This design was run with a modified .lib file in place of the original IHP SG13G2 PDK's. Gate delays, capacitances and power were changed (see the excerpt below), so these are not the results of the original IHP SG13G2. The PDK's .lef, .gds and wire RC files are unchanged.

### src/rtl/sigmul_pkg.sv
// Shared types and constants for the sequential significand multiplier.
package sigmul_pkg;

    localparam int NSIG_DEFAULT = 10;

    typedef enum logic [1:0] {
        IDLE = 2'd0,
        MUL  = 2'd1,
        DONE = 2'd2
    } state_t;

    // Step counter must hold 0..NSIG.
    function automatic int cnt_width(input int nsig);
        return $clog2(nsig + 1);
    endfunction

endpackage

### src/rtl/sigmul_seq_if.sv
// Operand/product handshake bundle between the unpack front end and the multiplier.
interface sigmul_seq_if
    import sigmul_pkg::*;
#(
    parameter int NSIG = NSIG_DEFAULT
);
    logic              in_valid;
    logic              in_ready;
    logic [NSIG:0]     a;
    logic [NSIG:0]     b;
    logic              out_valid;
    logic              out_ready;
    logic [2*NSIG+1:0] p;
    logic              busy;

    modport master (
        output in_valid, a, b, out_ready,
        input  in_ready, out_valid, p, busy
    );

    modport slave (
        input  in_valid, a, b, out_ready,
        output in_ready, out_valid, p, busy
    );
endinterface

### src/rtl/sigmul_step.sv
// One shift-add step: upper half of the partial product plus a conditional multiplicand.
module sigmul_step
    import sigmul_pkg::*;
#(
    parameter int NSIG = NSIG_DEFAULT
) (
    input  logic [NSIG:0]   upper,
    input  logic [NSIG:0]   multiplicand,
    input  logic            p_lsb,
    output logic [NSIG+1:0] sum
);
    logic [NSIG:0] addend_s;

    // Ripple-carry chain, same bit ordering as the array multiplier rows.
    always_comb begin
        logic carry_v;
        sum      = {(NSIG+2){1'b0}};
        addend_s = p_lsb ? multiplicand : {(NSIG+1){1'b0}};
        carry_v  = 1'b0;
        for (int i = 0; i <= NSIG; i++) begin
            sum[i]  = upper[i] ^ addend_s[i] ^ carry_v;
            carry_v = (upper[i] & addend_s[i]) | (carry_v & (upper[i] ^ addend_s[i]));
        end
        sum[NSIG+1] = carry_v;
    end

endmodule

### src/rtl/sigmul_seq.sv
// Sequential significand multiplier: NSIG+1 shift-add steps over one shared adder.
module sigmul_seq
    import sigmul_pkg::*;
#(
    parameter int NSIG = NSIG_DEFAULT
) (
    input logic        clk,
    input logic        rst,
    sigmul_seq_if.slave bus
);
    localparam int OW = NSIG + 1;
    localparam int PW = 2 * NSIG + 2;
    localparam int CW = cnt_width(NSIG);
    localparam logic [CW-1:0] CNT_LAST = CW'(NSIG);
    localparam logic [CW-1:0] CNT_ONE  = {{(CW-1){1'b0}}, 1'b1};

    state_t          state_r;
    logic [OW-1:0]   a_r;
    logic [PW-1:0]   prod_r;
    logic [CW-1:0]   cnt_r;
    logic            in_ready_r;
    logic            out_valid_r;
    logic            busy_r;
    logic [NSIG+1:0] sum_s;

    sigmul_step #(.NSIG(NSIG)) u_step (
        .upper        (prod_r[PW-1:OW]),
        .multiplicand (a_r),
        .p_lsb        (prod_r[0]),
        .sum          (sum_s)
    );

    // Controller FSM; handshake flags are registered alongside the state.
    always_ff @(posedge clk) begin
        if (rst) begin
            state_r     <= IDLE;
            a_r         <= {OW{1'b0}};
            prod_r      <= {PW{1'b0}};
            cnt_r       <= {CW{1'b0}};
            in_ready_r  <= 1'b1;
            out_valid_r <= 1'b0;
            busy_r      <= 1'b0;
        end else begin
            case (state_r)
                IDLE: begin
                    if (bus.in_valid) begin
                        a_r        <= bus.a;
                        prod_r     <= {{OW{1'b0}}, bus.b};
                        cnt_r      <= {CW{1'b0}};
                        state_r    <= MUL;
                        in_ready_r <= 1'b0;
                        busy_r     <= 1'b1;
                    end else begin
                        in_ready_r <= 1'b1;
                    end
                end
                MUL: begin
                    // Multiplier bits retire from the bottom as the sum enters the top.
                    prod_r <= {sum_s, prod_r[NSIG:1]};
                    cnt_r  <= cnt_r + CNT_ONE;
                    if (cnt_r == CNT_LAST) begin
                        state_r     <= DONE;
                        out_valid_r <= 1'b1;
                    end else begin
                        state_r <= MUL;
                    end
                end
                DONE: begin
                    if (bus.out_ready) begin
                        state_r     <= IDLE;
                        out_valid_r <= 1'b0;
                        in_ready_r  <= 1'b1;
                        busy_r      <= 1'b0;
                    end else begin
                        state_r <= DONE;
                    end
                end
                default: begin
                    state_r     <= IDLE;
                    in_ready_r  <= 1'b1;
                    out_valid_r <= 1'b0;
                    busy_r      <= 1'b0;
                end
            endcase
        end
    end

    assign bus.in_ready  = in_ready_r;
    assign bus.out_valid = out_valid_r;
    assign bus.busy      = busy_r;
    assign bus.p         = prod_r;

endmodule

### src/flat_wrapper.sv
// flat-port wrapper written by rule: the top's interface ports become plain ports
module sigmul_seq_flat import sigmul_pkg::*;
#(
    parameter int NSIG = NSIG_DEFAULT
)
  (clk, rst, bus_in_valid, bus_a, bus_b, bus_out_ready, bus_in_ready, bus_out_valid, bus_p, bus_busy);
  sigmul_seq_if #(.NSIG(NSIG)) bus_i ();
  input logic clk;
  input logic rst;
  input wire logic [$bits(bus_i.in_valid)-1:0] bus_in_valid;
  input wire logic [$bits(bus_i.a)-1:0] bus_a;
  input wire logic [$bits(bus_i.b)-1:0] bus_b;
  input wire logic [$bits(bus_i.out_ready)-1:0] bus_out_ready;
  output wire logic [$bits(bus_i.in_ready)-1:0] bus_in_ready;
  output wire logic [$bits(bus_i.out_valid)-1:0] bus_out_valid;
  output wire logic [$bits(bus_i.p)-1:0] bus_p;
  output wire logic [$bits(bus_i.busy)-1:0] bus_busy;
  assign bus_i.in_valid = bus_in_valid;
  assign bus_i.a = bus_a;
  assign bus_i.b = bus_b;
  assign bus_i.out_ready = bus_out_ready;
  assign bus_in_ready = bus_i.in_ready;
  assign bus_out_valid = bus_i.out_valid;
  assign bus_p = bus_i.p;
  assign bus_busy = bus_i.busy;
  sigmul_seq #(.NSIG(NSIG)) u_core (.clk(clk), .rst(rst), .bus(bus_i));
endmodule
### config.mk
export PLATFORM = ihp-sg13g2
export DESIGN_NAME = sigmul_seq_flat
export DESIGN_NICKNAME = d
export VERILOG_FILES = /design/src/rtl/sigmul_pkg.sv /design/src/rtl/sigmul_seq_if.sv /design/src/rtl/sigmul_step.sv /design/src/rtl/sigmul_seq.sv /design/src/flat_wrapper.sv
export SDC_FILE = /design/constraint.sdc
export NUM_CORES = 1
export LEC_CHECK = 0
export BUFFER_PORTS_ARGS = -buffer_cell sg13g2_buf_2
export CAP_MARGIN = 5
export CORE_MARGIN = 20
export CORE_UTILIZATION = 53
export DETAILED_ROUTE_END_ITERATION = 12
export GPL_ROUTABILITY_DRIVEN = 1
export GPL_TIMING_DRIVEN = 0
export LIB_FILES = /design/modified/sg13g2_stdcell_typ_1p20V_25C.lib
export MAX_ROUTING_LAYER = Metal4
export PLACE_DENSITY = 0.84
export SYNTH_ARGS = -nofsm -noshare
export SYNTH_HDL_FRONTEND = slang
export SYNTH_SLANG_ARGS = --single-unit
### constraint.sdc
create_clock -name clk -period 1.3 [get_ports clk]
set_clock_uncertainty 0.15 [all_clocks]
set_input_delay 0.13 -clock clk [delete_from_list [all_inputs] [get_ports clk]]
set_output_delay 0.13 -clock clk [all_outputs]
set_load 0.02 [all_outputs]
### ihp-sg13g2_excerpts/config.mk
# Excerpt of ihp-sg13g2/config.mk
# A value set with ?= is a default, which the design's own settings replace.
export DONT_USE_CELLS += \
sg13g2_lgcp_1 \
sg13g2_sighold \
sg13g2_slgcp_1 \
sg13g2_dfrbp_2
export IO_PLACER_V ?= Metal2
export IO_PLACER_H ?= Metal3
export MIN_ROUTING_LAYER    ?= Metal2
export MAX_ROUTING_LAYER    ?= Metal5
### ihp-sg13g2_excerpts/tech.lef
# Excerpt of ihp-sg13g2/lef/sg13g2_tech.lef
LAYER Metal1
  TYPE ROUTING ;
  DIRECTION HORIZONTAL ;
  PITCH 0.42 ;
  WIDTH 0.16 ;
END Metal1
LAYER Metal2
  TYPE ROUTING ;
  DIRECTION VERTICAL ;
  PITCH 0.48 ;
  WIDTH 0.20 ;
END Metal2
LAYER Metal3
  TYPE ROUTING ;
  DIRECTION HORIZONTAL ;
  PITCH 0.42 ;
  WIDTH 0.20 ;
END Metal3
LAYER Metal4
  TYPE ROUTING ;
  DIRECTION VERTICAL ;
  PITCH 0.48 ;
  WIDTH 0.20 ;
END Metal4
LAYER Metal5
  TYPE ROUTING ;
  DIRECTION HORIZONTAL ;
  PITCH 0.42 ;
  WIDTH 0.20 ;
END Metal5
# Excerpt of ihp-sg13g2/lef/sg13g2_stdcell.lef
SITE CoreSite
  CLASS CORE ;
  SIZE 0.48 BY 3.78 ;
END CoreSite
### ihp-sg13g2_excerpts/setRC.tcl
# Excerpt of ihp-sg13g2/setRC.tcl
# kohm/um and pF/um, for estimates until the routed wires are extracted.
set_layer_rc -layer Metal2 -resistance 2.53519E-03 -capacitance 1.69121E-04
set_layer_rc -layer Metal3 -resistance 1.54329E-03 -capacitance 1.82832E-04
set_layer_rc -layer Metal4 -resistance 6.31424E-04 -capacitance 1.66454E-04
set_layer_rc -layer Metal5 -resistance 6.84051E-04 -capacitance 8.57431E-05
set_wire_rc -signal -resistance 2.07259E-03 -capacitance 1.73072E-04
set_wire_rc -clock -resistance 2.48603E-03 -capacitance 1.44812E-04
### ihp-sg13g2_excerpts/modified/cells.lib
/* modified .lib (not the original values) */
/* An excerpt, not the whole library; the values are the modified ones that the flow read. Cells:
   for some kinds of gate, the type with the most instances after synthesis of run 1. It also covers
   part of the worst setup path after synthesis of run 1. Delay tables are given for some arcs of
   that path, cut to the rows and columns near its slews and loads. Where several tables fit an
   arc's edges, the slowest sets its delay; tables that set no delay on this path are left out.
   Further tables are examples, with their first few index points only. Other cells, attributes and
   tables are omitted. */
/* /design/modified/sg13g2_stdcell_typ_1p20V_25C.lib (modified) */
library (sg13g2_stdcell_typ_1p20V_25C) {
  delay_model : table_lookup;
  capacitive_load_unit (1,pf);
  leakage_power_unit : "1pW";
  time_unit : "1ns";
  voltage_unit : "1V";
  nom_voltage : 1.2;
  power_lut_template (POWER_7x7ds1) {
    variable_1 : input_transition_time;
    variable_2 : total_output_net_capacitance;
  }
  lu_table_template (TIMING_DELAY_7x7ds1) {
    variable_1 : input_net_transition;
    variable_2 : total_output_net_capacitance;
  }
  power_lut_template (passive_POWER_7x1ds1) {
    variable_1 : input_transition_time;
  }
  cell (sg13g2_a21o_1) {
    area : 12.7008;
    pin (X) {
      direction : "output";
      function : "((A1*A2)+B1)";
      timing () {
        related_pin : "A2";
        timing_sense : positive_unate;
        timing_type : combinational;
        when : "!B1";
        cell_rise (TIMING_DELAY_7x7ds1) {
          index_1 ("0.0186, 0.0966");
          index_2 ("0.001, 0.0234, 0.039");
          values ( \
            "0.0685996, 0.125775, 0.161338", \
            "0.0955079, 0.153027, 0.188587" \
          );
        }
      }
    }
    pin (A1) {
      direction : "input";
      capacitance : 0.00271758;
      rise_capacitance : 0.00270998;
      fall_capacitance : 0.00272519;
    }
    pin (A2) {
      direction : "input";
      capacitance : 0.00280734;
      rise_capacitance : 0.00285139;
      fall_capacitance : 0.00276328;
    }
    pin (B1) {
      direction : "input";
      capacitance : 0.00263163;
      rise_capacitance : 0.00269596;
      fall_capacitance : 0.00256731;
    }
  }
  cell (sg13g2_a21oi_1) {
    area : 9.072;
    cell_leakage_power : 51.5147;
    pin (Y) {
      direction : "output";
      function : "!((A1*A2)+B1)";
      internal_power () {
        related_pin : "B1";
        rise_power (POWER_7x7ds1) {
          index_1 ("0.0186, 0.0966");
          index_2 ("0.001, 0.0234, 0.039");
          values ( \
            "0.0015213, 0.00182483, 0.00179683", \
            "0.00148097, 0.00165601, 0.00168859" \
          );
        }
      }
    }
    pin (A1) {
      direction : "input";
      capacitance : 0.00301392;
      rise_capacitance : 0.00298592;
      fall_capacitance : 0.00304192;
    }
    pin (A2) {
      direction : "input";
      capacitance : 0.00304949;
      rise_capacitance : 0.00309582;
      fall_capacitance : 0.00300316;
    }
    pin (B1) {
      direction : "input";
      capacitance : 0.00287829;
      rise_capacitance : 0.0029488;
      fall_capacitance : 0.00280779;
    }
  }
  cell (sg13g2_and4_1) {
    area : 14.5152;
    cell_leakage_power : 89.6263;
    pin (X) {
      direction : "output";
      function : "(A*B*C*D)";
      timing () {
        related_pin : "D";
        timing_sense : positive_unate;
        timing_type : combinational;
        cell_rise (TIMING_DELAY_7x7ds1) {
          index_1 ("0.0186, 0.0966, 0.174");
          index_2 ("0.001, 0.0234");
          values ( \
            "0.145256, 0.231416", \
            "0.174324, 0.260882", \
            "0.195673, 0.283319" \
          );
        }
      }
    }
    pin (A) {
      direction : "input";
      capacitance : 0.00189582;
      rise_capacitance : 0.00188512;
      fall_capacitance : 0.00190651;
    }
    pin (B) {
      direction : "input";
      capacitance : 0.00199663;
      rise_capacitance : 0.00202421;
      fall_capacitance : 0.00196905;
    }
    pin (C) {
      direction : "input";
      capacitance : 0.00199295;
      rise_capacitance : 0.00202798;
      fall_capacitance : 0.00195793;
    }
    pin (D) {
      direction : "input";
      capacitance : 0.00199932;
      rise_capacitance : 0.0020419;
      fall_capacitance : 0.00195674;
    }
  }
  cell (sg13g2_buf_1) {
    area : 7.2576;
    cell_leakage_power : 75.0156;
    pin (X) {
      direction : "output";
      function : "A";
      timing () {
        related_pin : "A";
        timing_sense : positive_unate;
        timing_type : combinational;
        cell_rise (TIMING_DELAY_7x7ds1) {
          index_1 ("0.0186, 0.0966");
          index_2 ("0.001, 0.0234");
          values ( \
            "0.0482099, 0.111856", \
            "0.0804851, 0.144751" \
          );
        }
      }
    }
    pin (A) {
      direction : "input";
      capacitance : 0.00185598;
      rise_capacitance : 0.00188004;
      fall_capacitance : 0.00183192;
    }
  }
  cell (sg13g2_dfrbpq_1) {
    area : 48.9888;
    cell_leakage_power : 239.943;
    pin (Q) {
      direction : "output";
      function : "IQ";
      timing () {
        related_pin : "CLK";
        timing_sense : non_unate;
        timing_type : rising_edge;
        cell_rise (TIMING_DELAY_7x7ds1) {
          index_1 ("0.0186, 0.0966");
          index_2 ("0.039, 0.0648");
          values ( \
            "0.272818, 0.346844", \
            "0.312228, 0.385885" \
          );
        }
      }
    }
    pin (CLK) {
      direction : "input";
      capacitance : 0.00229883;
      rise_capacitance : 0.00246456;
      fall_capacitance : 0.00210549;
      internal_power () {
        rise_power (passive_POWER_7x1ds1) {
          index_1 ("0.0186, 0.0966, 0.174");
          values ( \
            "0.0082851, 0.00799537, 0.00801517" \
          );
        }
      }
    }
    pin (D) {
      direction : "input";
      capacitance : 0.00117828;
      rise_capacitance : 0.00116991;
      fall_capacitance : 0.00118667;
    }
    pin (RESET_B) {
      direction : "input";
      capacitance : 0.00422193;
      rise_capacitance : 0.00423017;
      fall_capacitance : 0.00421506;
    }
    ff (IQ,IQN) {
      clear : "RESET_B'";
      clocked_on : "CLK";
      next_state : "D";
    }
  }
  cell (sg13g2_inv_1) {
    area : 5.4432;
    cell_leakage_power : 38.432;
    pin (Y) {
      direction : "output";
      function : "!(A)";
      timing () {
        related_pin : "A";
        timing_sense : negative_unate;
        timing_type : combinational;
        cell_rise (TIMING_DELAY_7x7ds1) {
          index_1 ("0.0186, 0.0966");
          index_2 ("0.001, 0.0234, 0.039");
          values ( \
            "0.0220042, 0.0908397, 0.137107", \
            "0.0426217, 0.136296, 0.184406" \
          );
        }
      }
    }
    pin (A) {
      direction : "input";
      capacitance : 0.00235131;
      rise_capacitance : 0.00239374;
      fall_capacitance : 0.00230888;
    }
  }
  cell (sg13g2_nand2_1) {
    area : 7.2576;
    cell_leakage_power : 46.31;
    pin (Y) {
      direction : "output";
      function : "!(A*B)";
      timing () {
        related_pin : "A";
        timing_sense : negative_unate;
        timing_type : combinational;
        cell_rise (TIMING_DELAY_7x7ds1) {
          index_1 ("0.0186, 0.0966, 0.174");
          index_2 ("0.001, 0.0234");
          values ( \
            "0.0143123, 0.054722", \
            "0.0275345, 0.0815932", \
            "0.034133, 0.102884" \
          );
        }
      }
      internal_power () {
        related_pin : "B";
        rise_power (POWER_7x7ds1) {
          index_1 ("0.0186, 0.0966, 0.174");
          index_2 ("0.001, 0.0234, 0.039");
          values ( \
            "0.00199488, 0.00214576, 0.00212052", \
            "0.00183887, 0.00200654, 0.00201186", \
            "0.00195784, 0.00194348, 0.00198143" \
          );
        }
      }
    }
    pin (A) {
      direction : "input";
      capacitance : 0.0024819;
      rise_capacitance : 0.00251777;
      fall_capacitance : 0.00244603;
    }
    pin (B) {
      direction : "input";
      capacitance : 0.00256118;
      rise_capacitance : 0.00266259;
      fall_capacitance : 0.00245977;
    }
  }
  cell (sg13g2_nor2_1) {
    area : 7.2576;
    cell_leakage_power : 38.974;
    pin (Y) {
      direction : "output";
      function : "!(A+B)";
      timing () {
        related_pin : "A";
        timing_sense : negative_unate;
        timing_type : combinational;
        cell_rise (TIMING_DELAY_7x7ds1) {
          index_1 ("0.0186, 0.0966");
          index_2 ("0.001, 0.0234, 0.039");
          values ( \
            "0.0331388, 0.136604, 0.20753", \
            "0.0518324, 0.161192, 0.232356" \
          );
        }
      }
    }
    pin (A) {
      direction : "input";
      capacitance : 0.0022197;
      rise_capacitance : 0.00219889;
      fall_capacitance : 0.0022405;
    }
    pin (B) {
      direction : "input";
      capacitance : 0.00213091;
      rise_capacitance : 0.00218472;
      fall_capacitance : 0.0020771;
    }
  }
  cell (sg13g2_o21ai_1) {
    area : 9.072;
    cell_leakage_power : 111.443;
    pin (Y) {
      direction : "output";
      function : "!((A1+A2)*B1)";
      timing () {
        related_pin : "B1";
        timing_sense : negative_unate;
        timing_type : combinational;
        when : "(!A1 * A2)";
        cell_fall (TIMING_DELAY_7x7ds1) {
          index_1 ("0.0186, 0.0966, 0.174");
          index_2 ("0.001, 0.0234, 0.039");
          values ( \
            "0.0228994, 0.0940658, 0.142264", \
            "0.038489, 0.123679, 0.172602", \
            "0.0467674, 0.148994, 0.201236" \
          );
        }
      }
    }
    pin (A1) {
      direction : "input";
      capacitance : 0.00330412;
      rise_capacitance : 0.0033949;
      fall_capacitance : 0.00321334;
    }
    pin (A2) {
      direction : "input";
      capacitance : 0.00327379;
      rise_capacitance : 0.00345699;
      fall_capacitance : 0.00309059;
    }
    pin (B1) {
      direction : "input";
      capacitance : 0.00314544;
      rise_capacitance : 0.00323363;
      fall_capacitance : 0.00305725;
    }
  }
  cell (sg13g2_or2_1) {
    area : 9.072;
    cell_leakage_power : 55.1496;
    pin (X) {
      direction : "output";
      function : "(A+B)";
    }
    pin (A) {
      direction : "input";
      capacitance : 0.00202437;
      rise_capacitance : 0.00201663;
      fall_capacitance : 0.00203212;
    }
    pin (B) {
      direction : "input";
      capacitance : 0.00188364;
      rise_capacitance : 0.00192615;
      fall_capacitance : 0.00184112;
    }
  }
  cell (sg13g2_or3_1) {
    area : 12.7008;
    pin (X) {
      direction : "output";
      function : "(A+B+C)";
      timing () {
        related_pin : "C";
        timing_sense : positive_unate;
        timing_type : combinational;
        cell_rise (TIMING_DELAY_7x7ds1) {
          index_1 ("0.0186, 0.0966");
          index_2 ("0.001, 0.0234, 0.039");
          values ( \
            "0.0535794, 0.116396, 0.157536", \
            "0.0880148, 0.151685, 0.192954" \
          );
        }
      }
    }
    pin (A) {
      direction : "input";
      capacitance : 0.00212727;
      rise_capacitance : 0.00213594;
      fall_capacitance : 0.0021186;
    }
    pin (B) {
      direction : "input";
      capacitance : 0.00207266;
      rise_capacitance : 0.00210279;
      fall_capacitance : 0.00204252;
    }
    pin (C) {
      direction : "input";
      capacitance : 0.00197053;
      rise_capacitance : 0.0020495;
      fall_capacitance : 0.00189156;
    }
  }
  cell (sg13g2_tiehi) {
    area : 7.2576;
    cell_leakage_power : 29.6137;
    pin (L_HI) {
      direction : "output";
      function : "1";
    }
  }
  cell (sg13g2_xnor2_1) {
    area : 14.5152;
    cell_leakage_power : 140.232;
    pin (Y) {
      direction : "output";
      function : "!(A^B)";
      timing () {
        related_pin : "B";
        timing_sense : non_unate;
        timing_type : combinational;
        cell_rise (TIMING_DELAY_7x7ds1) {
          index_1 ("0.0186, 0.0966");
          index_2 ("0.001, 0.0234");
          values ( \
            "0.030641, 0.117137", \
            "0.0490354, 0.140545" \
          );
        }
      }
    }
    pin (A) {
      direction : "input";
      capacitance : 0.00449743;
      rise_capacitance : 0.00452398;
      fall_capacitance : 0.00447088;
    }
    pin (B) {
      direction : "input";
      capacitance : 0.00407065;
      rise_capacitance : 0.00408769;
      fall_capacitance : 0.00405361;
    }
  }
}
(results with the modified .lib)
# Yosys cells after proc, flatten, opt, wreduce, memory -nomap -nowiden
# Index checks and enable logic that the tools add are counted.
[op_classes]
add_sub_neg = 1
n_eq_ne = 6
muxes = 17
bitwise_logic = 54
reduce_logical = 7
[ops]
columns = ["op", "count"]
rows = [
  ["$pmux W22 S2", 1],
  ["$mux W22", 1],
  ["$and A1 B1 Y1", 21],
  ["$xor A1 B1 Y1", 21],
  ["$mux W11", 1],
  ["$or A1 B1 Y1", 10],
  ["$pmux W1 S3", 3],
  ["$pmux W4 S2", 1],
  ["$mux W2", 3],
  ["$pmux W2 S3", 1],
  ["$reduce_and A2 Y1", 3],
  ["$reduce_and A3 Y1", 2],
  ["$mux W1", 5],
  ["$add A4 B1 Y4 const B", 1],
  ["$eq A4 B4 Y1 const B", 1],
  ["$mux W4", 1],
  ["$ne A2 B2 Y1 const B", 2],
  ["$eq A2 B1 Y1 const B", 1],
  ["$eq A2 B2 Y1 const B", 1],
  ["$logic_not A2 Y1", 1],
  ["$ne A2 B1 Y1 const B", 1],
  ["$not A1 Y1", 2],
  ["$reduce_bool A2 Y1", 1],
]
[totals]
regBits = 42
out_inout_bits = 25
elab_cells = 92

# Logic depth before layout (Yosys ltp)
# Gate-level depths: netlist of run 1.
[logic_depth]
word_depth = 23
mapped_depth = 9
depth_no_buf = 8

# Cells and area by module
# A second synthesis of run 1 with hierarchy kept.
[hier_totals]
cells_unflattened = 307
hier_area_um2 = 4769.5
[modules_own_cells]
columns = ["module", "instances", "cells_each", "area_per_inst_um2", "seq_area_each_um2"]
rows = [
  ["sigmul_seq", 1, 201, 3668.2, 2057.5],
  ["sigmul_step", 1, 106, 1101.3, 0.0],
]

# Worst setup path after synthesis of run 1
# OpenSTA, ideal clock, no wires.
[synth_path]
path_kind = "reg-to-reg"
startpoint = "register u_core.prod_r[12], in the netlist u_core.bus.p[12]"
endpoint = "register u_core.prod_r[15], in the netlist u_core.bus.p[15]"
setup_ps = 118
arrival_ps = 963
required_time_ps = 1032
slack_ps = 69
stages_incl_launch_ff = 9
path_buffers = 0
path_cell_list = "dfrbpq_1 -> a22oi_1 -> a21o_1 -> a21oi_1 -> a21o_1 -> o21ai_1 -> xnor2_1 -> and4_1 -> or3_1"
[synth_between]
elab_chain_cells = 11
elab_cells_between_ends = 12
[synth_rtl]
columns = ["item", "line_no", "source"]
rows = [
  ["start, declared", "sigmul_seq.sv:19", "logic [PW-1:0] prod_r;"],
  ["start signal, assigned", "sigmul_seq.sv:38", "prod_r <= {PW{1'b0}};"],
  ["start signal, assigned", "sigmul_seq.sv:48", "prod_r <= {{OW{1'b0}}, bus.b};"],
  ["start signal, assigned", "sigmul_seq.sv:59", "prod_r <= {sum_s, prod_r[NSIG:1]};"],
  ["$xor A1 B1 Y1", "sigmul_step.sv:22", "carry_v = (upper[i] & addend_s[i]) | (carry_v & (upper[i] ^ addend_s[i]));"],
  ["$and A1 B1 Y1", "sigmul_step.sv:22", ""],
  ["$or A1 B1 Y1 *", "sigmul_step.sv:22", ""],
  ["$and A1 B1 Y1 *", "sigmul_step.sv:22", ""],
  ["$or A1 B1 Y1 *", "sigmul_step.sv:22", ""],
  ["$and A1 B1 Y1 *", "sigmul_step.sv:22", ""],
  ["$or A1 B1 Y1 *", "sigmul_step.sv:22", ""],
  ["$and A1 B1 Y1 *", "sigmul_step.sv:22", ""],
  ["$or A1 B1 Y1 *", "sigmul_step.sv:22", ""],
  ["$xor A1 B1 Y1 *", "sigmul_step.sv:21", "sum[i] = upper[i] ^ addend_s[i] ^ carry_v;"],
  ["$pmux W22 S2 *", "sigmul_seq.sv:44", "case (state_r)"],
]
# Every way passes the cells marked *; elsewhere a longest branch is shown, timed or not.
# A chain may end at the register's enable or synchronous reset.

# Worst setup path in the final report of run 1
[layout_path]
startpoint = "register u_core.prod_r[12], in the netlist u_core.bus.p[12]"
endpoint = "register u_core.prod_r[17], in the netlist u_core.bus.p[17]"
[layout_between]
elab_chain_cells = 15
elab_cells_between_ends = 16
[layout_rtl]
columns = ["item", "line_no"]
rows = [
  ["$xor A1 B1 Y1", "sigmul_step.sv:22"],
  ["$and A1 B1 Y1", "sigmul_step.sv:22"],
  ["$or A1 B1 Y1 *", "sigmul_step.sv:22"],
  ["$and A1 B1 Y1 *", "sigmul_step.sv:22"],
  ["$or A1 B1 Y1 *", "sigmul_step.sv:22"],
  ["$and A1 B1 Y1 *", "sigmul_step.sv:22"],
  ["$or A1 B1 Y1 *", "sigmul_step.sv:22"],
  ["$and A1 B1 Y1 *", "sigmul_step.sv:22"],
  ["$or A1 B1 Y1 *", "sigmul_step.sv:22"],
  ["$and A1 B1 Y1 *", "sigmul_step.sv:22"],
  ["$or A1 B1 Y1 *", "sigmul_step.sv:22"],
  ["$and A1 B1 Y1 *", "sigmul_step.sv:22"],
  ["$or A1 B1 Y1 *", "sigmul_step.sv:22"],
  ["$xor A1 B1 Y1 *", "sigmul_step.sv:21"],
  ["$pmux W22 S2 *", "sigmul_seq.sv:44"],
]
# Marks and branches as above.

# Cells and area after synthesis of run 1, for the excerpt's cell types
[synth_cells_by_type]
columns = ["lib_cell", "count", "area_um2"]
rows = [
  ["nand2_1", 67, 486.3],
  ["a21oi_1", 47, 426.4],
  ["dfrbpq_1", 42, 2057.5],
  ["nor2_1", 38, 275.8],
  ["o21ai_1", 24, 217.7],
  ["buf_1", 13, 94.3],
  ["inv_1", 11, 59.9],
  ["xnor2_1", 8, 116.1],
  ["a21o_1", 6, 76.2],
  ["or2_1", 5, 45.4],
  ["and4_1", 1, 14.5],
  ["or3_1", 1, 12.7],
  ["tiehi", 1, 7.3],
  ["other types (15)", 59, 645.5],
  ["all cells", 323, 4535.6],
]

# Slew, load and delay along the worst setup path after synthesis of run 1
# OpenSTA, ideal clock, no wires.
[synth_path_start]
path_kind = "reg-to-reg"
launch_clk_at_ns = 0.0000
[synth_path_arcs]
columns = ["lib_cell", "pins", "edges", "input_transition_ns", "fanout", "output_load_pF", "cell_delay_ns", "out_arrival_ns"]
rows = [
  ["dfrbpq_1", "CLK to Q", "rise to rise", 0.0000, 7, 0.0399, 0.2659, 0.2659],
  ["a22oi_1", "B1 to Y", "rise to fall", 0.1742, 3, 0.0080, 0.0961, 0.3620],
  ["a21o_1", "B1 to X", "fall to fall", 0.0723, 2, 0.0062, 0.1032, 0.4652],
  ["a21oi_1", "A1 to Y", "fall to rise", 0.0302, 3, 0.0104, 0.0862, 0.5514],
  ["a21o_1", "A2 to X", "rise to rise", 0.0927, 1, 0.0032, 0.0999, 0.6513],
  ["o21ai_1", "B1 to Y", "rise to fall", 0.0268, 1, 0.0040, 0.0344, 0.6858],
  ["xnor2_1", "B to Y", "fall to rise", 0.0452, 2, 0.0051, 0.0532, 0.7390],
  ["and4_1", "D to X", "rise to rise", 0.0514, 1, 0.0020, 0.1615, 0.9005],
  ["or3_1", "C to X", "rise to rise", 0.0379, 1, 0.0012, 0.0626, 0.9630],
]
[synth_path_end]
arrival_ns = 0.9630
required_time_ns = 1.0318
slack_ns = 0.0688

(results with the modified .lib)
==> results of run 1 <==
[final cells by class]
type	instances	area (um2)
buffer	18	167
clock buffer	9	131
clock inverter	6	32.7
fill	372	2010
inverter	12	68.9
multi-input combinational	250	2260
sequential	42	2070
tie	42	305
timing repair buffer	88	965
[cells in the mapped netlist, types with 6 or more instances]
cell type	instances
dfrbpq_1	42
xor2_1	8
a21o_1	6
a22oi_1	10
a21oi_1	47
nor2_1	38
inv_1	11
buf_1	13
xnor2_1	8
nor3_1	9
o21ai_1	24
nand3_1	10
nand2_1	67
[path summary, 6_finish.rpt]
check	from	to	slack, ps	depth (start not counted)
worst min-delay path	bus_b[10]	u_core.bus.p[10]$_SDFFE_PP0P_	20	5
worst min register to register	u_core.bus.out_valid$_SDFFE_PP0P_	u_core.bus.out_valid$_SDFFE_PP0P_	140	2
worst max register to register	u_core.bus.p[12]$_SDFFE_PP0P_	u_core.bus.p[17]$_SDFFE_PP0P_	20	9
worst max-delay path	u_core.bus.p[12]$_SDFFE_PP0P_	u_core.bus.p[17]$_SDFFE_PP0P_	20	9
[power breakdown]
group | internal, mW | switching, mW
Clock | 0.309 | 0.270
Combinational | 0.151 | 0.160
Sequential | 1.35 | 0.0293
Total | 1.81 | 0.460
[repair_timing]
action                                  in CTS  in global routing
pin swaps                                    0                  4
endpoints found under the setup margin      20                 28
gates cloned                                 0                  0
setup buffers                                0                  2
hold endpoints to repair                    25                  0
resized for setup                            9                 13
hold buffers                                23                  0
[worst max-delay path, cell delays in order, from the launching register on]
cell and delay [ps]:
dfrbpq_2 230, a22oi_1 80, a21o_1 110, a22oi_1 140, buf_1 110, o21ai_1 50, o21ai_1 50, xor2_1 100
a21oi_1 60, nand3b_1 70
[through the flow]
stage               utilization  total power [mW]  worst slack, ps  cell area [um2]  TNS (ps)
floorplan                     -              1.53             68.8             4830         0
global placement          0.659              1.62             34.6             5280         0
detailed placement        0.671              1.65             -137             5380     -1520
CTS                       0.742              2.28             8.53             5940         0
global route              0.749              2.38            -53.6             6000     -53.6
finish                    0.749              2.27             24.5             6000         0
[cells by family (layout without fill, tap and decap cells)]
kind of cell / count (synthesis) / in the layout
other cells: 1 / 42
simple gates: 147 / 147
flops: 42 / 42
compound gates: 87 / 87
buf+inv: 30 / 133
xor+xnor: 16 / 16
[metal layers]
| layer | vias to the layer above | part of all wire | global-route usage | wire length (um) |
|---|---|---|---|---|
| Metal3 | 100 | 0.41 | 0.113 | 4230 |
| Metal1 | 1365 | - | - | - |
| Metal2 | 1126 | 0.52 | 0.223 | 5380 |
| Metal5 | - | 0 | - | 0 |
| Metal4 | 0 | 0.070 | 0 | 727 |
[state kept, by name, summed over array words and instances (netlist names)]
| register | flops |
|---|---|
| u_core.bus.in_ready | 1 |
| u_core.cnt_r | 4 |
| u_core.bus.busy | 1 |
| u_core.state_r | 2 |
| u_core.a_r | 11 |
| u_core.bus.out_valid | 1 |
| u_core.bus.p | 22 |
==> implementation parameters, run 1 <==
Parameter                              Value

Synthesis
  Fraction of synthesized cell area taken by the top area cell type ... 0.454
  Xor/xnor share of the synthesized area ... 0.0512
  Leading register cell type out of synthesis ... dfrbpq_1
  Yosys warnings ... 1
  Number of storage elements in the synthesis netlist ... 42
  Sequential area share after synthesis ... 0.454
  Fraction of the mapped netlist area in compound gates ... 0.183
  Simple logic cell fraction of the synthesized area ... 0.259
  Mapped Avg Cell Area ... 14.0 um2
  Synth area leaders ... dfrbpq_1 45%, nand2_1 11%, a21oi_1 9.4%, nor2_1 6.1%, o21ai_1 4.8%
  Netlist cell types ... 28
  Number of cells produced by synthesis ... 323
  Syn Std Cell Area ... 0.00454 mm2
  Dominant combinational cell family by area after synthesis ... simple AND/OR/NAND/NOR gates
  Cell taking the most area after synthesis ... dfrbpq_1
  Multiplexer area fraction after synthesis ... 0

Floorplan
  Die X-Extent ... 133 um
  Number of tap cells inserted ... 0
  Overall die height ... 133 um
  Total die area ... 0.0176 mm2
  IO Count ... 51
  Effective utilization at floorplan ... 0.566
  Rows ... 23
  Core box area ... 0.00801 mm2

Setup path
  Worst EP arrival ... 1210 ps
  Maximum fanout along the worst path ... 7
  Type of element launching the critical path ... flip-flop
  Worst setup EP type ... flip-flop
  Required arrival time at the worst endpoint ... 1240 ps
  Crit Path Category ... reg -> reg

Timing
  Tightest hold margin ... 19.3 ps
  Setup repair after global routing missed its margin ... true
  Final setup viols ... 0
  Hold violation total from the final report ... 0
  Crit share post-route ... 0.981
  Max-slew violations ... 0
  Number of max-fanout violations in the final report ... 0
  Slew at the pin with the worst max-slew slack ... 186 ps
  Shortest clock period the worst path allows after layout ... 1280 ps
  Worst-case headroom to the max-slew limit ... 0.926
  Achievable clock frequency ... 784 MHz

Finish
  Non-filler cells, final ... 467
  Ratio of cells with drive above 1 in the final layout ... 0.180
  Area grow syn2layout ... 32.2%
  Most common library cell in the layout ignoring fill and taps ... nand2_1
  Commonest cells after routing, fill and taps aside ... 67 x nand2_1, 53 x buf_2, 46 x a21oi_1
  Final #Nets ... 489
  Total inserted antenna cells ... 0

Detailed routing
  Routed via count divided by cell count ... 5.55
  Detailed-route via count ... 2591
  Remaining DRCs ... 0
  Detailed-route wire length per cell ... 22.1 um
  Initial DRC count ... 172
  Number of routed nets with antenna violations ... 0
  Routed wire length ... 10300 um
  First-pass DRT Iterations ... 4

Clocking
  Worst-skew pair later-pin latency ... 210 ps
  Number of clock buffers inserted by TritonCTS ... 9
  Max Buffers Root-to-Sink ... 2
  Library cell used as clock root buffer ... buf_4
  Clock transition time at the flip-flop clock pins of the worst setup and hold paths ... 40 ps
  H-tree level count ... 3
  Clock tree from TritonCTS ... done
  Total clock sinks ... 42

Placement
  DP HPWL ... 7670 um
  Number of cells in the design after placement ... 427
  Routability congestion estimate from global placement ... 0.663
  Count of buffers inserted at the top-level ports ... 49

Global route
  Wire length of the first global-routing pass ... 15900 um
  Largest net degree at the start of global routing ... 9
  GRT Overall Usage ... 0.112
  Total overflow reported by the global router ... 0
  Via count of the first global-routing pass ... 2553
  Antenna violations before repair ... 0

Pwr
  Maximum resistive drop on vdd ... 5.06 mV
  Total power density per cell area ... 379 mW/mm2
  Leakage power figure ... 88.1 nW

Worst hold path
  Worst Hold Class ... in -> reg

Flow run
  Max-capacitance violation count ... 0

Outcome
  Run status ... finished clean
Note: power is estimated with default switching activity, not from simulation.
==> inputs of run 2 (changes only) <==
CELL_PAD_IN_SITES_DETAIL_PLACEMENT = 1   (was default)
CELL_PAD_IN_SITES_GLOBAL_PLACEMENT = 1   (was default)
CORE_UTILIZATION = 43   (was 53)
PLACE_DENSITY = 0.87   (was 0.84)
(results with the modified .lib)
==> implementation parameters, run 2 (synthesized netlist as in run 1, its figures left out) <==
Parameter                              Value

Outcome
  Run status ... finished clean

Pwr
  Total power density per cell area ... 380 mW/mm2 (+0.40%)
  Maximum resistive drop on vdd ... 8.71 mV (+72%)
  Leakage power figure ... 123 nW (+39%)

Finish
  Commonest cells after routing, fill and taps aside ... 66 x nand2_1, 56 x buf_2, 47 x a21oi_1
  Multi-input logic area ... 0.00228 mm2 (+0.72%)
  Register cell area after layout ... 0.00207 mm2 (+0.26%)
  Area grow syn2layout ... 34.2%
  Layout filler cell count ... 721 (+94%)
  Max reg flops ... 22 (unchanged)
  Most common library cell in the layout ignoring fill and taps ... nand2_1
  Final Instance Area ... 0.00609 mm2 (+1.5%)
  Final #Nets ... 496 (+1.4%)
  Ratio of cells with drive above 1 in the final layout ... 0.196 (+0.0163)
  Total inserted antenna cells ... 0 (unchanged)

Timing
  Final setup viols ... 0 (unchanged)
  Worst-case headroom to the max-slew limit ... 0.865 (-0.0610)
  Hold violation total from the final report ... 0 (unchanged)
  Min setup slack post-route ... 13.6 ps (-10.9 ps)
  Setup repair after global routing missed its margin ... true
  Achievable clock frequency ... 777 MHz (-0.85%)
  Setup TNS ... 0 ps (unchanged)
  Crit share post-route ... 0.990 (+0.00842)
  Max-slew violations ... 0 (unchanged)
  Slew at the pin with the worst max-slew slack ... 339 ps (+153 ps)
  Shortest clock period the worst path allows after layout ... 1290 ps (+10.9 ps)
  Number of max-fanout violations in the final report ... 0 (unchanged)

Placement
  Placed standard-cell area ... 0.00538 mm2 (unchanged)
  Count of buffers inserted at the top-level ports ... 49 (unchanged)
  Routability congestion estimate from global placement ... 0.629 (-5.0%)
  Setup Slack @ Placement ... -141 ps (-4.30 ps)
  DP HPWL ... 8170 um (+6.5%)

Worst hold path
  Min-Delay Path Depth ... 5 (unchanged)
  End of the worst hold path ... u_core.bus.busy$_SDFFE_PP0P_
  Worst Hold Class ... in -> reg
  Launch instance of the worst min-delay path ... bus_in_valid

Global route
  GRT Overall Usage ... 0.112 (about the same)
  Largest net degree at the start of global routing ... 9 (unchanged)
  Antenna violations before repair ... 0 (unchanged)
  Via count of the first global-routing pass ... 2746 (+7.6%)
  Total overflow reported by the global router ... 0 (unchanged)
  Wire length of the first global-routing pass ... 18300 um (+15%)

Detailed routing
  Detailed-route via count ... 2622 (+1.2%)
  Remaining DRCs ... 0 (unchanged)
  Number of routed nets with antenna violations ... 0 (unchanged)
  Routed wire length ... 11900 um (+15%)
  Detailed-route wire length per cell ... 25.0 um (+13%)
  Routed via count divided by cell count ... 5.53 (-0.30%)
  Initial DRC count ... 209 (+22%)
  First-pass DRT Iterations ... 4 (unchanged)

Setup path
  Most frequent cell on the critical path ... o21ai_1
  Type of element launching the critical path ... flip-flop
  Critical-path cell list ... o21ai_1 -> a21o_1 -> a22oi_1 -> nor2_2 -> nor3_2 -> or4_1 -> xor2_1 -> o21ai_1
  Slowest cell on the critical path ... dfrbpq_2
  Crit Path Category ... reg -> reg
  Slack of the worst reg-to-reg path ... 10 ps (about the same)
  Capture instance of the worst register-to-register path ... u_core.bus.p[18]$_SDFFE_PP0P_
  Worst setup EP type ... flip-flop
  Required arrival time at the worst endpoint ... 1240 ps (about the same)
  Max stage delay on crit path ... 220 ps (about the same)
  Crit-path leading delay family ... compound AO/OA/AOI/OAI gates
  R2R Path Start ... u_core.bus.p[12]$_SDFFE_PP0P_
  Maximum fanout along the worst path ... 5 (-2)
  Worst EP arrival ... 1230 ps (+20 ps)
  Crit path buf inv count ... 0 (-1)
  Depth of the worst register-to-register path ... 8 (-1)

Floorplan
  Effective utilization at floorplan ... 0.451 (-0.115)
  IO Count ... 51 (unchanged)
  Number of tap cells inserted ... 0 (unchanged)
  Die X-Extent ... 143 um (+7.7%)
  Core box area ... 0.0100 mm2 (+25%)
  Total die area ... 0.0204 mm2 (+16%)
  Rows ... 26 (+13%)
  Overall die height ... 143 um (+7.7%)

Clocking
  Worst-skew pair later-pin latency ... 220 ps (about the same)
  Clock transition time at the flip-flop clock pins of the worst setup and hold paths ... 50 ps (about the same)
  Number of clock buffers inserted by TritonCTS ... 9 (unchanged)
  Clock tree from TritonCTS ... done
  Library cell used as clock root buffer ... buf_4
  Max Buffers Root-to-Sink ... 2 (unchanged)
  H-tree level count ... 3 (unchanged)
  Total clock sinks ... 42 (unchanged)

Flow run
  Max-capacitance violation count ... 0 (unchanged)
==> run 2: changes by cell type in the layout (fill, tap and decap cells not counted), moves of 2 or more <==
cell      change
buf_2         +3
dfrbpq_2      +3
buf_1         +4
nor3_1        -2
dfrbpq_1      -3
nor3_2        +2
==> run 2: layout make-up <==
type,count,area share
multi-input cells,250,0.374
plain buffers,18,0.0277
inverters,12,0.0113
clock inverters,6,0.00537
tie cells,42,0.0501
flip-flops and latches,42,0.341
clock buffers,9,0.0215
repair buffers,95,0.169
==> run 2: worst max path at each step <==
stage	startpoint	to	slack, ps	cells after the start
floorplan	u_core.bus.p[12]$_SDFFE_PP0P_	u_core.bus.p[15]$_SDFFE_PP0P_	70	8
global placement	u_core.state_r[1]$_SDFFE_PP0P_	u_core.bus.p[0]$_SDFFE_PP0P_	10	6
detailed placement	u_core.state_r[1]$_SDFFE_PP0P_	u_core.cnt_r[1]$_SDFFE_PP0P_	-140	8
CTS	u_core.bus.p[11]$_SDFFE_PP0P_	u_core.bus.p[18]$_SDFFE_PP0P_	6	8
global route	u_core.bus.p[12]$_SDFFE_PP0P_	u_core.bus.p[18]$_SDFFE_PP0P_	-60	8
finish	u_core.bus.p[12]$_SDFFE_PP0P_	u_core.bus.p[18]$_SDFFE_PP0P_	10	8
==> run 2: report_power, final <==
group	switching [mW]	internal [mW]
Combinational	0.169	0.155
Clock	0.300	0.309
Sequential	0.0281	1.35
Total	0.498	1.82
==> run 2: tightest hold or removal path: cells and delay by family <==
family | cells | cell delay [ps]
AO/OA/AOI/OAI | 2 | 80
buffers and inverters | 1 | 70
AND/OR/NAND/NOR | 2 | 70
==> run 2: stage by stage <==
step	hold slack, ps	util	std cells	power, mW
floorplan	62.3	-	364	1.53
global placement	122	0.525	413	1.63
detailed placement	110	0.535	427	1.65
CTS	1.10	0.592	466	2.30
global route	10.9	0.606	474	2.42
finish	27.4	0.606	474	2.32
==> run 2: repair_timing <==
action | 4_1_cts | 5_1_grt
setup buffers | 1 | 8
hold endpoints to repair | 23 | 0
gates resized for setup | 9 | 23
pin swaps | 2 | 9
setup endpoints to repair | 21 | 32
hold buffers | 23 | 0
==> run 2: metal layers <==
layer	up-vias	GRT usage	wire (um)
Metal2	1204	0.226	6940
Metal5	-	-	0
Metal3	35	0.110	4570
Metal4	0	0	352
Metal1	1383	-	-
==> inputs of run 3 (changes only) <==
CORE_ASPECT_RATIO = 0.6   (was default)
(results with the modified .lib)
==> implementation parameters, run 3 (synthesized netlist as in run 1, its figures left out) <==
Parameter                              Value

Outcome
  Run status ... finished, violations left
  Violated checks ... setup timing

Floorplan
  Rows ... 20 (-23%)
  Overall die height ... 120 um (-16%)
  Effective utilization at floorplan ... 0.455 (+0.00312)
  IO Count ... 51 (unchanged)
  Die X-Extent ... 173 um (+21%)
  Number of tap cells inserted ... 0 (unchanged)
  Total die area ... 0.0206 mm2 (+1.3%)
  Core box area ... 0.00998 mm2 (-0.69%)

Clocking
  Worst-skew pair later-pin latency ... 210 ps (about the same)
  Library cell used as clock root buffer ... buf_4
  Clock tree from TritonCTS ... done
  H-tree level count ... 3 (unchanged)
  Clock transition time at the flip-flop clock pins of the worst setup and hold paths ... 40 ps (about the same)
  Max Buffers Root-to-Sink ... 2 (unchanged)
  Number of clock buffers inserted by TritonCTS ... 9 (unchanged)
  Total clock sinks ... 42 (unchanged)

Placement
  Placed standard-cell area ... 0.00538 mm2 (unchanged)
  Setup Slack @ Placement ... -146 ps (-5.67 ps)
  Routability congestion estimate from global placement ... 0.606 (-3.8%)
  DP HPWL ... 8920 um (+9.2%)
  Count of buffers inserted at the top-level ports ... 49 (unchanged)

Timing
  Setup repair after global routing missed its margin ... true
  Slew at the pin with the worst max-slew slack ... 294 ps (-44.7 ps)
  Worst-case headroom to the max-slew limit ... 0.883 (+0.0178)
  Crit share post-route ... 1.03 (+0.0440)
  Number of max-fanout violations in the final report ... 0 (unchanged)
  Hold violation total from the final report ... 0 (unchanged)
  Achievable clock frequency ... 744 MHz (-4.3%)
  Shortest clock period the worst path allows after layout ... 1340 ps (+57.2 ps)
  Min setup slack post-route ... -43.6 ps (-57.2 ps)
  Final setup viols ... 1 (+1)
  Max-slew violations ... 0 (unchanged)

Finish
  Area grow syn2layout ... 34.5%
  Final #Nets ... 499 (+0.60%)
  Layout filler cell count ... 722 (+0.14%)
  Most common library cell in the layout ignoring fill and taps ... nand2_1
  Total inserted antenna cells ... 0 (unchanged)
  Final Util ... 0.611 (+0.00564)
  Commonest cells after routing, fill and taps aside ... 67 x nand2_1, 54 x buf_2, 46 x a21oi_1
  Max reg flops ... 22 (unchanged)
  Final Instance Area ... 0.00610 mm2 (+0.24%)
  Ratio of cells with drive above 1 in the final layout ... 0.189 (-0.00752)

Setup path
  Worst EP arrival ... 1270 ps (+40 ps)
  Slowest cell on the critical path ... dfrbpq_2
  Slack of the worst reg-to-reg path ... -40 ps (-60 ps)
  Type of element launching the critical path ... flip-flop
  Crit Path Category ... reg -> reg
  Crit-path leading delay family ... compound AO/OA/AOI/OAI gates
  R2R Path Start ... u_core.bus.p[12]$_SDFFE_PP0P_
  Depth of the worst register-to-register path ... 8 (unchanged)
  Worst setup EP type ... flip-flop
  Crit path buf inv count ... 0 (unchanged)
  Critical-path cell list ... o21ai_1 -> a21o_1 -> a22oi_1 -> nor2_2 -> nor3_2 -> or4_1 -> xor2_1 -> o21ai_1
  Required arrival time at the worst endpoint ... 1230 ps (about the same)
  Capture instance of the worst register-to-register path ... u_core.bus.p[18]$_SDFFE_PP0P_
  Most frequent cell on the critical path ... o21ai_1
  Max stage delay on crit path ... 230 ps (about the same)
  Maximum fanout along the worst path ... 7 (+2)

Worst hold path
  Launch instance of the worst min-delay path ... bus_b[10]
  Worst Hold Class ... in -> reg
  End of the worst hold path ... u_core.bus.p[10]$_SDFFE_PP0P_
  Min-Delay Path Depth ... 5 (unchanged)

Global route
  Wire length of the first global-routing pass ... 18400 um (+0.27%)
  Largest net degree at the start of global routing ... 9 (unchanged)
  Via count of the first global-routing pass ... 2783 (+1.3%)
  Antenna violations before repair ... 0 (unchanged)
  GRT Overall Usage ... 0.110 (-0.00207)
  Total overflow reported by the global router ... 0 (unchanged)

Pwr
  Share of total power in sequential cells ... 0.605 (+0.008)
  Pint ... 1.82 mW (about the same)
  Maximum resistive drop on vdd ... 4.82 mV (-45%)
  Proportion of power drawn by the clock network ... 0.255 (-0.008)
  Total power density per cell area ... 376 mW/mm2 (-1.2%)
  Power consumption ... 2.29 mW (-0.94%)
  Net Sw Power ... 0.475 mW (-4.6%)
  Leakage power figure ... 119 nW (-2.8%)
  Sw Ratio ... 0.207 (-0.00794)
  Combinational power share ... 0.141 (about the same)

Detailed routing
  Detailed-route wire length per cell ... 25.3 um (+1.1%)
  First-pass DRT Iterations ... 4 (unchanged)
  Number of routed nets with antenna violations ... 0 (unchanged)
  Initial DRC count ... 145 (-31%)
  Routed wire length ... 12100 um (+1.7%)
  Detailed-route via count ... 2630 (+0.31%)
  Remaining DRCs ... 0 (unchanged)
  Routed via count divided by cell count ... 5.51 (-0.33%)

Flow run
  Max-capacitance violation count ... 0 (unchanged)
==> run 3: cell count changes in the layout (fill, tap and decap cells not counted), sizes merged <==
| cell | delta |
|---|---|
| buf | +3 |
==> run 3: timing repair <==
item,in CTS,in global routing
setup endpoints to repair,21,32
gates resized for setup,11,18
hold buffers,23,0
setup buffers,1,11
hold endpoints to repair,24,0
pin swaps,1,8
==> run 3: power by group through the flow <==
| stage | Sequential [mW] | Combinational (mW) | Clock [mW] |
|---|---|---|---|
| 2_1_floorplan | 1.40 | 0.127 | 0 |
| 3_3_place_gp | 1.40 | 0.227 | 0 |
| 3_5_place_dp | 1.40 | 0.251 | 0 |
| 4_1_cts | 1.39 | 0.303 | 0.596 |
| 5_1_grt | 1.39 | 0.356 | 0.651 |
| 6_report | 1.39 | 0.323 | 0.584 |
==> run 3: cell type report <==
type	count	area, um2	area share
timing repair buffer	98	1050	0.172
inverter	12	68.9	0.0113
sequential	42	2080	0.340
clock buffer	9	131	0.0214
multi-input combinational	250	2270	0.372
buffer	18	169	0.0277
clock inverter	6	32.7	0.00535
tie	42	305	0.0500
==> run 3: metrics by stage <==
stage          TNS [ps]  hold WS [ps]  cells
6_report          -43.6          30.6    477
5_1_grt            -265          24.5    477
4_1_cts               0          8.16    466
3_5_place_dp      -2210           108    427
3_3_place_gp          0           122    413
2_1_floorplan         0          62.3    364
==> run 3: per-layer routing <==
layer / up-vias / routed length, um / global-route usage
Metal2: 1190 / 6360 / 0.196
Metal3: 62 / 5270 / 0.128
Metal4: 0 / 433 / 0
Metal5: - / 0 / -
Metal1: 1378 / - / -
==> run 3: worst max-delay path by stage <==
stage | startpoint | to | slack [ps] | cells after the start
4_1_cts | u_core.a_r[1]$_SDFFE_PP0P_ | u_core.bus.p[18]$_SDFFE_PP0P_ | 2 | 8
2_1_floorplan | u_core.bus.p[12]$_SDFFE_PP0P_ | u_core.bus.p[15]$_SDFFE_PP0P_ | 70 | 8
6_report | u_core.bus.p[12]$_SDFFE_PP0P_ | u_core.bus.p[18]$_SDFFE_PP0P_ | -40 | 8
3_3_place_gp | u_core.a_r[1]$_SDFFE_PP0P_ | u_core.bus.p[18]$_SDFFE_PP0P_ | 40 | 8
5_1_grt | u_core.bus.p[12]$_SDFFE_PP0P_ | u_core.bus.p[18]$_SDFFE_PP0P_ | -100 | 8
3_5_place_dp | u_core.state_r[1]$_SDFFE_PP0P_ | u_core.cnt_r[2]$_SDFFE_PP0P_ | -150 | 8
==> run 3: worst register-to-register path: stages, from the launching register on <==
cell,delay (ps)
dfrbpq_2,230
o21ai_1,100
a21o_1,140
a22oi_1,120
nor2_2,110
nor3_2,50
or4_1,200
xor2_1,70
o21ai_1,60
